[src/rtl/alu_types_pkg.sv]
// Shared ALU types and sizing constants for the ALU and its result FIFO.
package alu_types_pkg;

  localparam int ALU_WIDTH      = 6;
  localparam int ALU_FIFO_DEPTH = 8;
  localparam int ALU_AF_LEVEL   = 6;
  localparam int ALU_DROP_W     = 8;

  // ALU result is one bit wider than the operands to hold the carry.
  typedef logic [ALU_WIDTH:0] alu_result_t;

endpackage

[src/rtl/alu_result_fifo_if.sv]
// Bus between the ALU output registers, the result FIFO and the result consumer.
// The slave modport is the FIFO side; the master modport is the producer/consumer side.
interface alu_result_fifo_if
  import alu_types_pkg::*;
#(
  parameter int WIDTH  = ALU_WIDTH,
  parameter int DEPTH  = ALU_FIFO_DEPTH,
  parameter int DROP_W = ALU_DROP_W
);

  logic [WIDTH:0]           in_data;
  logic                     in_valid;
  logic [WIDTH:0]           out_data;
  logic                     out_valid;
  logic                     out_ready;
  logic [$clog2(DEPTH):0]   count;
  logic                     almost_full;
  logic                     overflow;
  logic [DROP_W-1:0]        drop_cnt;
  logic                     clr_ovf;

  modport slave (
    input  in_data, in_valid, out_ready, clr_ovf,
    output out_data, out_valid, count, almost_full, overflow, drop_cnt
  );

  modport master (
    output in_data, in_valid, out_ready, clr_ovf,
    input  out_data, out_valid, count, almost_full, overflow, drop_cnt
  );

endinterface

[src/rtl/alu_fifo_mem.sv]
// Storage array for the ALU result FIFO: synchronous write, asynchronous read, no reset.
module alu_fifo_mem
  import alu_types_pkg::*;
#(
  parameter int WIDTH = ALU_WIDTH,
  parameter int DEPTH = ALU_FIFO_DEPTH
) (
  input  logic                     clk,
  input  logic                     i_we,
  input  logic [$clog2(DEPTH)-1:0] i_wrAddr,
  input  logic [WIDTH:0]           i_wrData,
  input  logic [$clog2(DEPTH)-1:0] i_rdAddr,
  output logic [WIDTH:0]           o_rdData
);

  logic [WIDTH:0] r_mem [DEPTH];

  // Write the accepted entry into the slot addressed by the write pointer.
  always_ff @(posedge clk) begin
    if (i_we) begin
      r_mem[i_wrAddr] <= i_wrData;
    end
  end

  assign o_rdData = r_mem[i_rdAddr];

endmodule

[src/rtl/alu_result_fifo.sv]
// Result FIFO behind the ALU: absorbs bursts of results that cannot be stalled,
// presents them over valid/ready, and counts any result dropped while full.
module alu_result_fifo
  import alu_types_pkg::*;
#(
  parameter int WIDTH    = ALU_WIDTH,
  parameter int DEPTH    = ALU_FIFO_DEPTH,
  parameter int AF_LEVEL = ALU_AF_LEVEL,
  parameter int DROP_W   = ALU_DROP_W
) (
  input logic               clk,
  input logic               rst_n,
  alu_result_fifo_if.slave  bus
);

  localparam int PW = $clog2(DEPTH);
  localparam int CW = PW + 1;

  logic [PW-1:0]     r_wrPtr;
  logic [PW-1:0]     r_rdPtr;
  logic [CW-1:0]     r_count;
  logic              r_outValid;
  logic              r_almostFull;
  logic              r_overflow;
  logic [DROP_W-1:0] r_dropCnt;

  logic              w_full;
  logic              w_pop;
  logic              w_push;
  logic              w_drop;
  logic [CW-1:0]     w_countNext;
  logic [WIDTH:0]    w_rdData;

  // A full FIFO can still take a result when the head leaves in the same cycle.
  assign w_full = (r_count == CW'(DEPTH));
  assign w_pop  = r_outValid & bus.out_ready;
  assign w_push = bus.in_valid & (~w_full | w_pop);
  assign w_drop = bus.in_valid & w_full & ~w_pop;

  // Occupancy after this cycle; flags are registered from it so inputs never reach outputs combinationally.
  always_comb begin
    w_countNext = r_count;
    if (w_push && !w_pop) begin
      w_countNext = r_count + CW'(1);
    end else if (!w_push && w_pop) begin
      w_countNext = r_count - CW'(1);
    end
  end

  // Pointers, occupancy and the registered status outputs.
  always_ff @(posedge clk or negedge rst_n) begin
    if (!rst_n) begin
      r_wrPtr      <= '0;
      r_rdPtr      <= '0;
      r_count      <= '0;
      r_outValid   <= 1'b0;
      r_almostFull <= 1'b0;
    end else begin
      if (w_push) begin
        r_wrPtr <= r_wrPtr + PW'(1);
      end
      if (w_pop) begin
        r_rdPtr <= r_rdPtr + PW'(1);
      end
      r_count      <= w_countNext;
      r_outValid   <= (w_countNext != '0);
      r_almostFull <= (w_countNext >= CW'(AF_LEVEL));
    end
  end

  // Sticky overflow and saturating drop counter; a clear in the same cycle as a drop wins.
  always_ff @(posedge clk or negedge rst_n) begin
    if (!rst_n) begin
      r_overflow <= 1'b0;
      r_dropCnt  <= '0;
    end else if (bus.clr_ovf) begin
      r_overflow <= 1'b0;
      r_dropCnt  <= '0;
    end else if (w_drop) begin
      r_overflow <= 1'b1;
      if (r_dropCnt != '1) begin
        r_dropCnt <= r_dropCnt + DROP_W'(1);
      end
    end
  end

  alu_fifo_mem #(
    .WIDTH (WIDTH),
    .DEPTH (DEPTH)
  ) u_mem (
    .clk      (clk),
    .i_we     (w_push),
    .i_wrAddr (r_wrPtr),
    .i_wrData (bus.in_data),
    .i_rdAddr (r_rdPtr),
    .o_rdData (w_rdData)
  );

  // Memory is never reset, so the head is masked to zero while empty.
  assign bus.out_data    = r_outValid ? w_rdData : '0;
  assign bus.out_valid   = r_outValid;
  assign bus.count       = r_count;
  assign bus.almost_full = r_almostFull;
  assign bus.overflow    = r_overflow;
  assign bus.drop_cnt    = r_dropCnt;

endmodule
[src/flat_wrapper.sv]
// flat-port wrapper written by rule: the top's interface ports become plain ports
module alu_result_fifo_flat import alu_types_pkg::*;
#(
  parameter int WIDTH    = ALU_WIDTH,
  parameter int DEPTH    = ALU_FIFO_DEPTH,
  parameter int AF_LEVEL = ALU_AF_LEVEL,
  parameter int DROP_W   = ALU_DROP_W
)
  (clk, rst_n, bus_in_data, bus_in_valid, bus_out_ready, bus_clr_ovf, bus_out_data, bus_out_valid, bus_count, bus_almost_full, bus_overflow, bus_drop_cnt);
  alu_result_fifo_if #(.WIDTH(WIDTH), .DEPTH(DEPTH), .DROP_W(DROP_W)) bus_i ();
  input logic clk;
  input logic rst_n;
  input wire logic [$bits(bus_i.in_data)-1:0] bus_in_data;
  input wire logic [$bits(bus_i.in_valid)-1:0] bus_in_valid;
  input wire logic [$bits(bus_i.out_ready)-1:0] bus_out_ready;
  input wire logic [$bits(bus_i.clr_ovf)-1:0] bus_clr_ovf;
  output wire logic [$bits(bus_i.out_data)-1:0] bus_out_data;
  output wire logic [$bits(bus_i.out_valid)-1:0] bus_out_valid;
  output wire logic [$bits(bus_i.count)-1:0] bus_count;
  output wire logic [$bits(bus_i.almost_full)-1:0] bus_almost_full;
  output wire logic [$bits(bus_i.overflow)-1:0] bus_overflow;
  output wire logic [$bits(bus_i.drop_cnt)-1:0] bus_drop_cnt;
  assign bus_i.in_data = bus_in_data;
  assign bus_i.in_valid = bus_in_valid;
  assign bus_i.out_ready = bus_out_ready;
  assign bus_i.clr_ovf = bus_clr_ovf;
  assign bus_out_data = bus_i.out_data;
  assign bus_out_valid = bus_i.out_valid;
  assign bus_count = bus_i.count;
  assign bus_almost_full = bus_i.almost_full;
  assign bus_overflow = bus_i.overflow;
  assign bus_drop_cnt = bus_i.drop_cnt;
  alu_result_fifo #(.WIDTH(WIDTH), .DEPTH(DEPTH), .AF_LEVEL(AF_LEVEL), .DROP_W(DROP_W)) u_core (.clk(clk), .rst_n(rst_n), .bus(bus_i));
endmodule
[config.mk]
export PLATFORM = ihp-sg13g2
export DESIGN_NAME = alu_result_fifo_flat
export DESIGN_NICKNAME = d
export VERILOG_FILES = /design/src/rtl/alu_types_pkg.sv /design/src/rtl/alu_result_fifo_if.sv /design/src/rtl/alu_fifo_mem.sv /design/src/rtl/alu_result_fifo.sv /design/src/flat_wrapper.sv
export SDC_FILE = /design/constraint.sdc
export NUM_CORES = 1
export LEC_CHECK = 0
export BUFFER_PORTS_ARGS = -buffer_cell sg13g2_buf_2
export CORE_MARGIN = 30
export CORE_UTILIZATION = 28
export CTS_CLUSTER_DIAMETER = 50
export DETAILED_ROUTE_END_ITERATION = 7
export PLACE_DENSITY_LB_ADDON = 0.05
export SLEW_MARGIN = 20
export SYNTH_ARGS = -nofsm -noshare
export SYNTH_HDL_FRONTEND = slang
export SYNTH_HIERARCHICAL = 1
export SYNTH_SLANG_ARGS = --single-unit
[constraint.sdc]
create_clock -name clk -period 1.55 [get_ports clk]
set_clock_uncertainty 0.05 [all_clocks]
set_input_delay 0.2325 -clock clk [delete_from_list [all_inputs] [get_ports clk]]
set_output_delay 0.2325 -clock clk [all_outputs]
set_load 0.01 [all_outputs]
=== Word level (Yosys, flattened, before mapping) ===
Memories as Yosys holds them, arrays and structs flattened.
Index checks and enable logic that the tools add are counted.

* Add/sub/neg operators: 5
* Order comparisons: 1
* Eq/ne operators: 2
* Muxes and demuxes: 10
* Bitwise logic cells: 7
* Reduce and logical (&&, ||, !) cells: 8

{| class="wikitable"
|+ Operators by type and width
! cell !! count
|-
| two-way mux 8 bit || 3
|-
| adder 8 x 1 -> 8 bit (second input constant) || 1
|-
| two-way mux 4 bit || 2
|-
| inequality test 8 bit (second input constant) || 1
|-
| two-way mux 7 bit || 1
|-
| adder 3 x 1 -> 3 bit (second input constant) || 2
|-
| adder 4 x 1 -> 4 bit (second input constant) || 1
|-
| bitwise AND 1 bit || 4
|-
| equality test 4 bit (second input constant) || 1
|-
| >= comparator 4 x 3 -> 1 bit (second input constant) || 1
|-
| two-way mux 1 bit || 4
|-
| nonzero test 2 bit || 2
|-
| nonzero test 4 bit || 1
|-
| subtractor 4 x 1 -> 4 bit (second input constant) || 1
|-
| logical AND 1 bit || 2
|-
| zero test 1 bit || 2
|-
| NOT 1 bit || 2
|-
| AND reduction 2 bit || 1
|-
| bitwise OR 1 bit || 1
|}

* Bits in registers: 21
* Bits in writable memories: 56
* Bits of input ports: 12
* Output and inout port bits: 22
* Logic and storage cells: 41
* Memories: 1

{| class="wikitable"
|+ Memory list
! memory !! words !! bits a word !! read ports !! clocked after Yosys merged registers in !! wr ports !! line !! source
|-
| u_core.u_mem.r_mem || 8 || 7 || 1 || 0 || 1 || alu_fifo_mem.sv:16 || <nowiki>logic [WIDTH:0] r_mem [DEPTH];</nowiki>
|}

=== Logic depth before layout (Yosys ltp) ===
Gate-level depths: netlist (run 1).

* Word-level depth: 9
* Depth in mapped cells: 8
* Depth with buffers taken out: 6

=== Cells and area by module ===
The synthesis (run 1) kept the hierarchy.

{| class="wikitable"
|+ Modules (own cells, without submodules)
! module !! instances !! cells an instance !! area each (um^2) !! sequential area each (um^2)
|-
| alu_fifo_mem || 1 || 156 || 4713.8 || 2743.4
|-
| alu_result_fifo || 1 || 99 || 1845.2 || 1028.8
|}

=== Least setup slack after synthesis (run 1) ===
Ideal clock, no wire load.

* Kind: register -> register
* Start point: reg u_core.r_outValid, in the netlist u_core/bus.out_valid
* End point: mem u_core/u_mem/r_mem[2][0] (netlist bit)
* Setup time: 122 ps
* Arrival time: 1065 ps
* Required time: 1378 ps
* Path slack: 314 ps
* Cell stages (with the launch flop): 8
* Buffers on the path: 1
* Period minus slack after synthesis: 1236 ps
* Path through: dfrbpq_1 > buf_8 > nand2_2 > nand3_1 > and2_1 > nand2b_2 > nor2_2 > mux2_1

* Word-level cells in the longest chain between the ends: 5

{| class="wikitable"
|+ Ends and longest elaborated chain
! element !! line !! source
|-
| start, declared || alu_result_fifo.sv:22 || <nowiki>logic r_outValid;</nowiki>
|-
| start signal, assigned || alu_result_fifo.sv:66 || <nowiki>r_outValid <= (w_countNext != '0);</nowiki>
|-
| bitwise AND 1 bit || alu_result_fifo.sv:36 || <nowiki>assign w_pop = r_outValid & bus.out_ready;</nowiki>
|-
| bitwise OR 1 bit || alu_result_fifo.sv:37 || <nowiki>assign w_push = bus.in_valid & (~w_full | w_pop);</nowiki>
|-
| bitwise AND 1 bit || alu_result_fifo.sv:37 ||
|-
| named net u_core.w_push || alu_result_fifo.sv:29 || <nowiki>logic w_push;</nowiki>
|-
| two-way mux 1 bit || alu_fifo_mem.sv:20 || <nowiki>if (i_we) begin</nowiki>
|-
| two-way mux 1 bit (implied by the code) || alu_fifo_mem.sv:21 || <nowiki>r_mem[i_wrAddr] <= i_wrData;</nowiki>
|-
| end, declared || alu_fifo_mem.sv:16 ||
|}

The timed path passes the listed nets, and every way through them passes these cells.

=== Final worst setup path (run 1) ===
* Start point: reg u_core.r_rdPtr[2]
* End point: out bus_out_data[0]

* Word-level cells in the longest chain between the ends: 2

{| class="wikitable"
|+ Ends and longest elaborated chain
! element !! line !! source
|-
| start, declared || alu_result_fifo.sv:20 || <nowiki>logic [PW-1:0] r_rdPtr;</nowiki>
|-
| start signal, assigned || alu_result_fifo.sv:63 || <nowiki>r_rdPtr <= r_rdPtr + PW'(1);</nowiki>
|-
| memory read (8 x 7 bit) || n/a ||
|-
| named net u_core.w_rdData[0] || alu_result_fifo.sv:32 || <nowiki>logic [WIDTH:0] w_rdData;</nowiki>
|-
| two-way mux 7 bit || alu_result_fifo.sv:100 || <nowiki>assign bus.out_data = r_outValid ? w_rdData : '0;</nowiki>
|-
| end, declared || flat_wrapper.sv:17 || <nowiki>output wire logic [$bits(bus_i.out_data)-1:0] bus_out_data;</nowiki>
|}

The timed path passes the listed nets, and every way through them passes these cells.

==> results of run 1 <==
## final cells by class
type	count	area (µm²)
Timing Repair Buffer	61	650
Sequential cell	77	3780
Inverter	3	16.3
Clock inverter	3	16.3
Tie cell	56	406
Clock buffer	17	749
Multi-Input combinational cell	163	2580
Fill cell	1429	14900
## cells by family after synthesis
kind of cell,Yosys count,synth area share [%]
compound gates,9,1.35
xor+xnor,14,3.10
buf+inv,14,3.10
flops,77,57.5
mux,77,25.6
other cells,1,0.111
simple gates,63,9.27
## what timing repair did
action                     CTS  global route
resized for setup            4             5
gates cloned                 0             0
hold buffers                 1             0
hold endpoints to repair     1             0
setup endpoints to repair    7             5
setup buffers                0             4
## power by group
group          internal, mW  switching [mW]  total (mW)
combinational          1.52           0.835        2.35
clock                  1.55           0.658        2.21
sequential             3.92           0.391        4.31
total                  6.98            1.88        8.86
## worst paths after layout
kind,startpoint,to,slack (ns),cells past startpoint
setup / recovery,u_core/r_rdPtr[2],bus_out_data[0],0.10,5
hold / removal,bus_out_ready,u_core/r_rdPtr[1],0.09,3
setup reg to reg,u_core/bus.count[0],u_core/bus.drop_cnt[3],0.23,7
hold reg to reg,u_core/bus.overflow,u_core/bus.overflow,0.25,2
max in group asynchronous,rst_n,u_core/r_rdPtr[2],1.03,2
min in group asynchronous,rst_n,u_core/bus.drop_cnt[7],0.12,1
## per-layer routing
metal / vias to the layer above / share of wire (%) / GRT usage, %
Metal2: 925 / 51 / 8.39
Metal1: 1188 / - / -
Metal4: 0 / 0.26 / 0
Metal5: - / 0 / 0
Metal3: 8 / 49 / 6.64
## synthesized netlist by cell type (2+ instances only)
master / instances / share of area [%]
nor2b_1: 3 / 0.41
nand2b_1: 5 / 0.69
nand4_1: 4 / 0.66
nand2_1: 6 / 0.66
buf_2: 3 / 0.41
inv_1: 3 / 0.25
nor2_2: 5 / 0.83
a22oi_1: 2 / 0.33
xnor2_1: 13 / 2.9
buf_8: 3 / 1.1
dfrbpq_1: 77 / 58
nor3_2: 3 / 0.75
nor2_1: 13 / 1.4
a21oi_1: 5 / 0.69
and2_1: 8 / 1.1
mux4_1: 14 / 8.1
buf_1: 2 / 0.22
nand3_1: 5 / 0.69
nor3_1: 4 / 0.55
mux2_1: 63 / 17
nand2_2: 2 / 0.33
buf_4: 2 / 0.44
## critical path: stages (launching register included)
cell	delay, ns
dfrbpq_2	0.22
buf_8	0.11
mux4_1	0.23
mux2_1	0.13
and2_1	0.09
buf_2	0.09
## flip-flops by register name (all words and copies together) (netlist names)
signal and count:
u_core/bus.drop_cnt 8, u_core/bus.count 4, u_core/r_wrPtr 3, u_core/bus.almost_full 1
u_core/u_mem/r_mem 56, u_core/r_rdPtr 3, u_core/bus.out_valid 1, u_core/bus.overflow 1
==> summary.txt, run 1 <==
Hold path
  – Hold Path Class: input pin to flip-flop

Drt
  – DR WL Metal4: 31 µm
  – DR WL/cell: 31.2 µm
  – Initial detailed-routing violation count: 97
  – Post-route ant nets: 0
  – Routed wl Metal3: 5770 µm
  – Pre-Repair DR Iteration Count: 4
  – DR vias/cell: 5.58
  – DR DRC count: 0
  – Total number of vias: ~2100
  – Metal2 wire length: 6040 µm
  – Drt total wl: roughly 12000 µm

Floorplanning
  – Rows: 40
  – DIE WIDTH: 213 µm
  – # Taps: 0
  – Die Area: 45400 µm²
  – Ports: 34
  – Die H: between 200 and 250 µm
  – Initial Util: 28.4%
  – Core area: 23100 µm²

Clocking
  – CTS root buffer: buf_8
  – CTS tree: done
  – Clk pin slew, worst setup/hold paths: 0.03 ns
  – Buffer depth of the longest clock path: 2
  – TritonCTS Sinks: 77
  – CTS buffer count: 17
  – Worst-Skew Late Latency: 0.30 ns
  – H-tree depth: 4

Timing
  – Tmin final: between 1 and 1.5 ns
  – Max Slew Vio Count: 0
  – RSZ-0062 raised after global routing: no
  – Pins over their fanout limit: 1
  – Final Worst Setup Slack: 0.102 ns
  – Max Freq: 0.691 GHz
  – Worst hold slack: between 0.09 and 0.1 ns
  – Final number of hold-violating endpoints: 0
  – Setup violators final: 0
  – Max transition margin: 88.7%
  – Final Cycle Share: between 90% and 100%
  – Setup_tns: 0 ns
  – Tightest Pin Transition: 0.284 ns

Yosys
  – Netlist area before placement: 6560 µm²
  – Syn Area/Cell: 25.7 µm²
  – Top_reg_cell synth: dfrbpq_1
  – Synth Instances: 255
  – FF+latch count, synth: a little under 80
  – YS warnings: 5
  – Sequential area share after synthesis: approximately 58%
  – Synth cell types: 32

Layout
  – Commonest non-fill, non-tap cell in the layout: dfrbpq_1
  – Ant diodes: 0
  – Area growth, synth to finish: 24.9%
  – Ratio of cells with drive above 1 in the final layout: 20.5%
  – Layout Cells excl Fill: 380
  – Design area: 8190 µm²
  – Most frequent cells in the layout: 75 x dfrbpq_1, 63 x mux2_1, 56 x tiehi
  – Core Util, Final: 35.5%
  – Final nets: 391

Power
  – Worst vdd ir: 0.0150 V
  – PwrDens: 1080 nW/µm²
  – LEAKAGE: 987 nW
  – Pwr Total: 8.86 mW

Placement
  – IO Port Bufs: 33
  – Place WS: 0.152 ns
  – Placed inst area: 7330 µm²
  – Cells after DPL: about 360
  – Final Wtd Congestion: 0.480
  – Detailed placer's ending HPWL: roughly 8600 µm

Global routing
  – Antenna violations before repair: 0
  – Remaining global-route overflow: 0
  – Tot GR Track Use: 3.72%
  – Global-route wire length before repair: 17600 µm
  – Largest net degree at the start of global routing: 17
  – Vias in the first global route: 2341

Critical path
  – Worst Path Required: 1.27 ns
  – Critical path launch point type: flip-flop
  – Crit path DAT: between 1 and 1.5 ns
  – Crit path kind: flip-flop to output port
  – Setup crit end kind: output port
  – Critical-path maximum fanout: 5

Job
  – Max cap viols: 0

Run status
  – Status: complete, but fails checks
  – Failing checks: max-fanout violations
No activity file was read; power rests on OpenSTA's default activity.
==> run 2, diff against run 1 <==
CORE_UTILIZATION = 45   (was 28)
==> run 2 against run 1 <==
The flow still finishes with violations (max-fanout violations). Flip-flop and latch count unchanged. Final cell count down 3.7%. Via count about the same.
==> summary.txt, run 2 (same netlist as run 1, synthesis figures left out) <==
Layout
  – Area of the multi-input gates: 2580 µm² (unchanged)
  – Number of flip-flops in the largest register: 56 (unchanged)
  – Filler instances: 728 (-49%)
  – Design area: 7670 µm² (-6.4%)
  – FF/Latch Area: 3780 µm² (about the same)
  – Commonest non-fill, non-tap cell in the layout: dfrbpq_1
  – Biggest register: u_core/u_mem/r_mem
  – Area growth, synth to finish: 16.9%
  – Ant diodes: 0 (unchanged)
  – Final nets: 377 (-3.6%)
  – Ratio of cells with drive above 1 in the final layout: 19.1% (-1.4 points)
  – Core Util, Final: 54.3% (+19 points)
  – Most frequent cells in the layout: 74 x dfrbpq_1, 63 x mux2_1, 56 x tiehi

Hold path
  – Hold Path Class: input pin to flip-flop
  – HP Start: bus_out_ready

Timing
  – Max Freq: 0.673 GHz (-2.6%)
  – Tightest Pin Transition: 0.345 ns (+0.0611 ns)
  – Worst hold slack: 0.0603 ns (-0.0323 ns)
  – Final Cycle Share: 95.9% (+2.5 points)
  – Final number of hold-violating endpoints: 0 (unchanged)
  – Max transition margin: 86.2% (-2.4 points)
  – Pins over their fanout limit: 1 (unchanged)
  – Tmin final: 1.49 ns (+0.0382 ns)
  – Max Slew Vio Count: 0 (unchanged)
  – Setup_tns: 0 ns (unchanged)
  – Setup violators final: 0 (unchanged)
  – RSZ-0062 raised after global routing: yes

Drt
  – Total number of vias: 2120 (-0.047%)
  – Drt total wl: 10500 µm (-11%)
  – Pre-Repair DR Iteration Count: 4 (unchanged)
  – Initial detailed-routing violation count: 94 (-3.1%)
  – DR vias/cell: 5.79 (+3.8%)
  – DR WL/cell: 28.8 µm (-7.7%)
  – DR DRC count: 0 (unchanged)
  – Post-route ant nets: 0 (unchanged)
  – DR WL Metal4: 94 µm (+200%)
  – Routed wl Metal3: 4690 µm (-19%)
  – Metal2 wire length: 5740 µm (-5.0%)

Clocking
  – H-tree depth: 4 (unchanged)
  – Worst-Skew Late Latency: 0.33 ns (+0.03 ns)
  – CTS tree: done
  – Buffer depth of the longest clock path: 2 (unchanged)
  – CTS root buffer: buf_4
  – Clk pin slew, worst setup/hold paths: 0.03 ns (about the same)
  – CTS buffer count: 17 (unchanged)
  – TritonCTS Sinks: 77 (unchanged)

Placement
  – Detailed placer's ending HPWL: 7600 µm (-12%)
  – IO Port Bufs: 33 (unchanged)
  – Placed inst area: 7190 µm² (-1.9%)
  – Final Wtd Congestion: 0.479 (-0.21%)

Floorplanning
  – # Taps: 0 (unchanged)
  – Initial Util: 46.5% (+18 points)
  – Die Area: 32700 µm² (-28%)
  – Rows: 31 (-23%)
  – DIE WIDTH: 181 µm (-15%)
  – Die H: 181 µm (-15%)
  – Core area: 14100 µm² (-39%)
  – Ports: 34 (unchanged)

Critical path
  – R2R depth: 6 (-1)
  – Setup crit end kind: output port
  – Critical-path maximum fanout: 8 (+3)
  – Crit path kind: flip-flop to output port
  – Critical path launch point type: flip-flop
  – Crit path DAT: 1.20 ns (+0.03 ns)
  – Reg-to-reg endpoint: u_core/u_mem/r_mem[7][4]
  – Reg2Reg Setup Slack: 0.15 ns (-0.08 ns)
  – Worst Setup SP: u_core/r_rdPtr[2]
  – Crit path capture: bus_out_data[2]
  – Reg2reg start: u_core/bus.count[1]
  – Worst Path Required: 1.27 ns (about the same)

Power
  – Int Pwr: 6.16 mW (-12%)
  – Pwr Total: 7.85 mW (-11%)
  – Sequential power share: 54.7% (+6.1 points)
  – PwrDens: 1020 nW/µm² (-5.4%)
  – Comb power frac: 28.9% (+2.4 points)
  – LEAKAGE: 456 nW (-54%)
  – Sw power: 1.69 mW (-10%)
  – Worst vdd ir: 0.0121 V (-19%)
  – Clock share of power: 16.5% (-8.4 points)
  – Sw Ratio: 21.6% (+0.32 points)

Global routing
  – Vias in the first global route: 2305 (-1.5%)
  – Global-route wire length before repair: 16200 µm (-8.0%)
  – Largest net degree at the start of global routing: 17 (unchanged)
  – Remaining global-route overflow: 0 (unchanged)
  – Tot GR Track Use: 4.53% (+0.81 points)
  – Antenna violations before repair: 0 (unchanged)

Run status
  – Failing checks: max-fanout violations
  – Status: complete, but fails checks

Job
  – Max cap viols: 0 (unchanged)
## run 2: cell count changes in the layout (fill, tap and decap cells not counted), sizes merged
cell,delta
buf,-14
## run 2: power by group through the flow
stage                     Combinational (mW)  Sequential [mW]  Clock, mW
after floorplan                         1.79             4.19          0
after global routing                    2.48             4.37       1.41
after detailed placement                2.25             4.32          0
final                                   2.27             4.29       1.29
after CTS                               2.29             4.30       1.32
after global placement                  2.24             4.31          0
## run 2: routing by layer
metal / global-route usage, % / vias up / part of all wire (%)
Metal3: 7.26 / 24 / 44
Metal2: 11.3 / 927 / 55
Metal5: 0 / - / 0.066
Metal1: - / 1167 / -
Metal4: 0 / 2 / 0.89
## run 2: critical path, stage by stage, from the launching register on
cell and delay, ns:
dfrbpq_2 0.22, buf_16 0.10, mux4_1 0.24, mux2_1 0.13, and2_1 0.09, buf_2 0.09
## run 2: worst min-delay path by stage
stage / cells after the start / slack [ns] / to
2_1_floorplan: 1 / 0.23 / u_core/r_rdPtr[0]
3_3_place_gp: 2 / 0.23 / u_core/bus.overflow
3_5_place_dp: 2 / 0.24 / u_core/bus.overflow
4_1_cts: 3 / 0.05 / u_core/r_rdPtr[1]
5_1_grt: 3 / 0.03 / u_core/r_rdPtr[2]
6_report: 3 / 0.06 / u_core/r_rdPtr[2]
## run 2: layout make-up
class	count	area share [%]
flip-flops and latches	77	49.3
multi-input cells	163	33.6
repair buffers	47	6.32
tie cells	56	5.30
clock buffers	17	5.11
clock inverters	3	0.213
inverters	3	0.213
## run 2: timing repair
action                                 in CTS  in global routing
setup buffers                               0                  1
hold buffers                                1                  0
setup endpoints to repair                   7                  7
endpoints found under the hold margin       1                  0
resized for setup                           4                  4
## run 2: through the flow
stage	setup WS [ns]	cells
2_1_floorplan	0.314	310
3_3_place_gp	0.132	344
3_5_place_dp	0.104	344
4_1_cts	0.00165	365
5_1_grt	-0.0451	366
6_report	0.0639	366
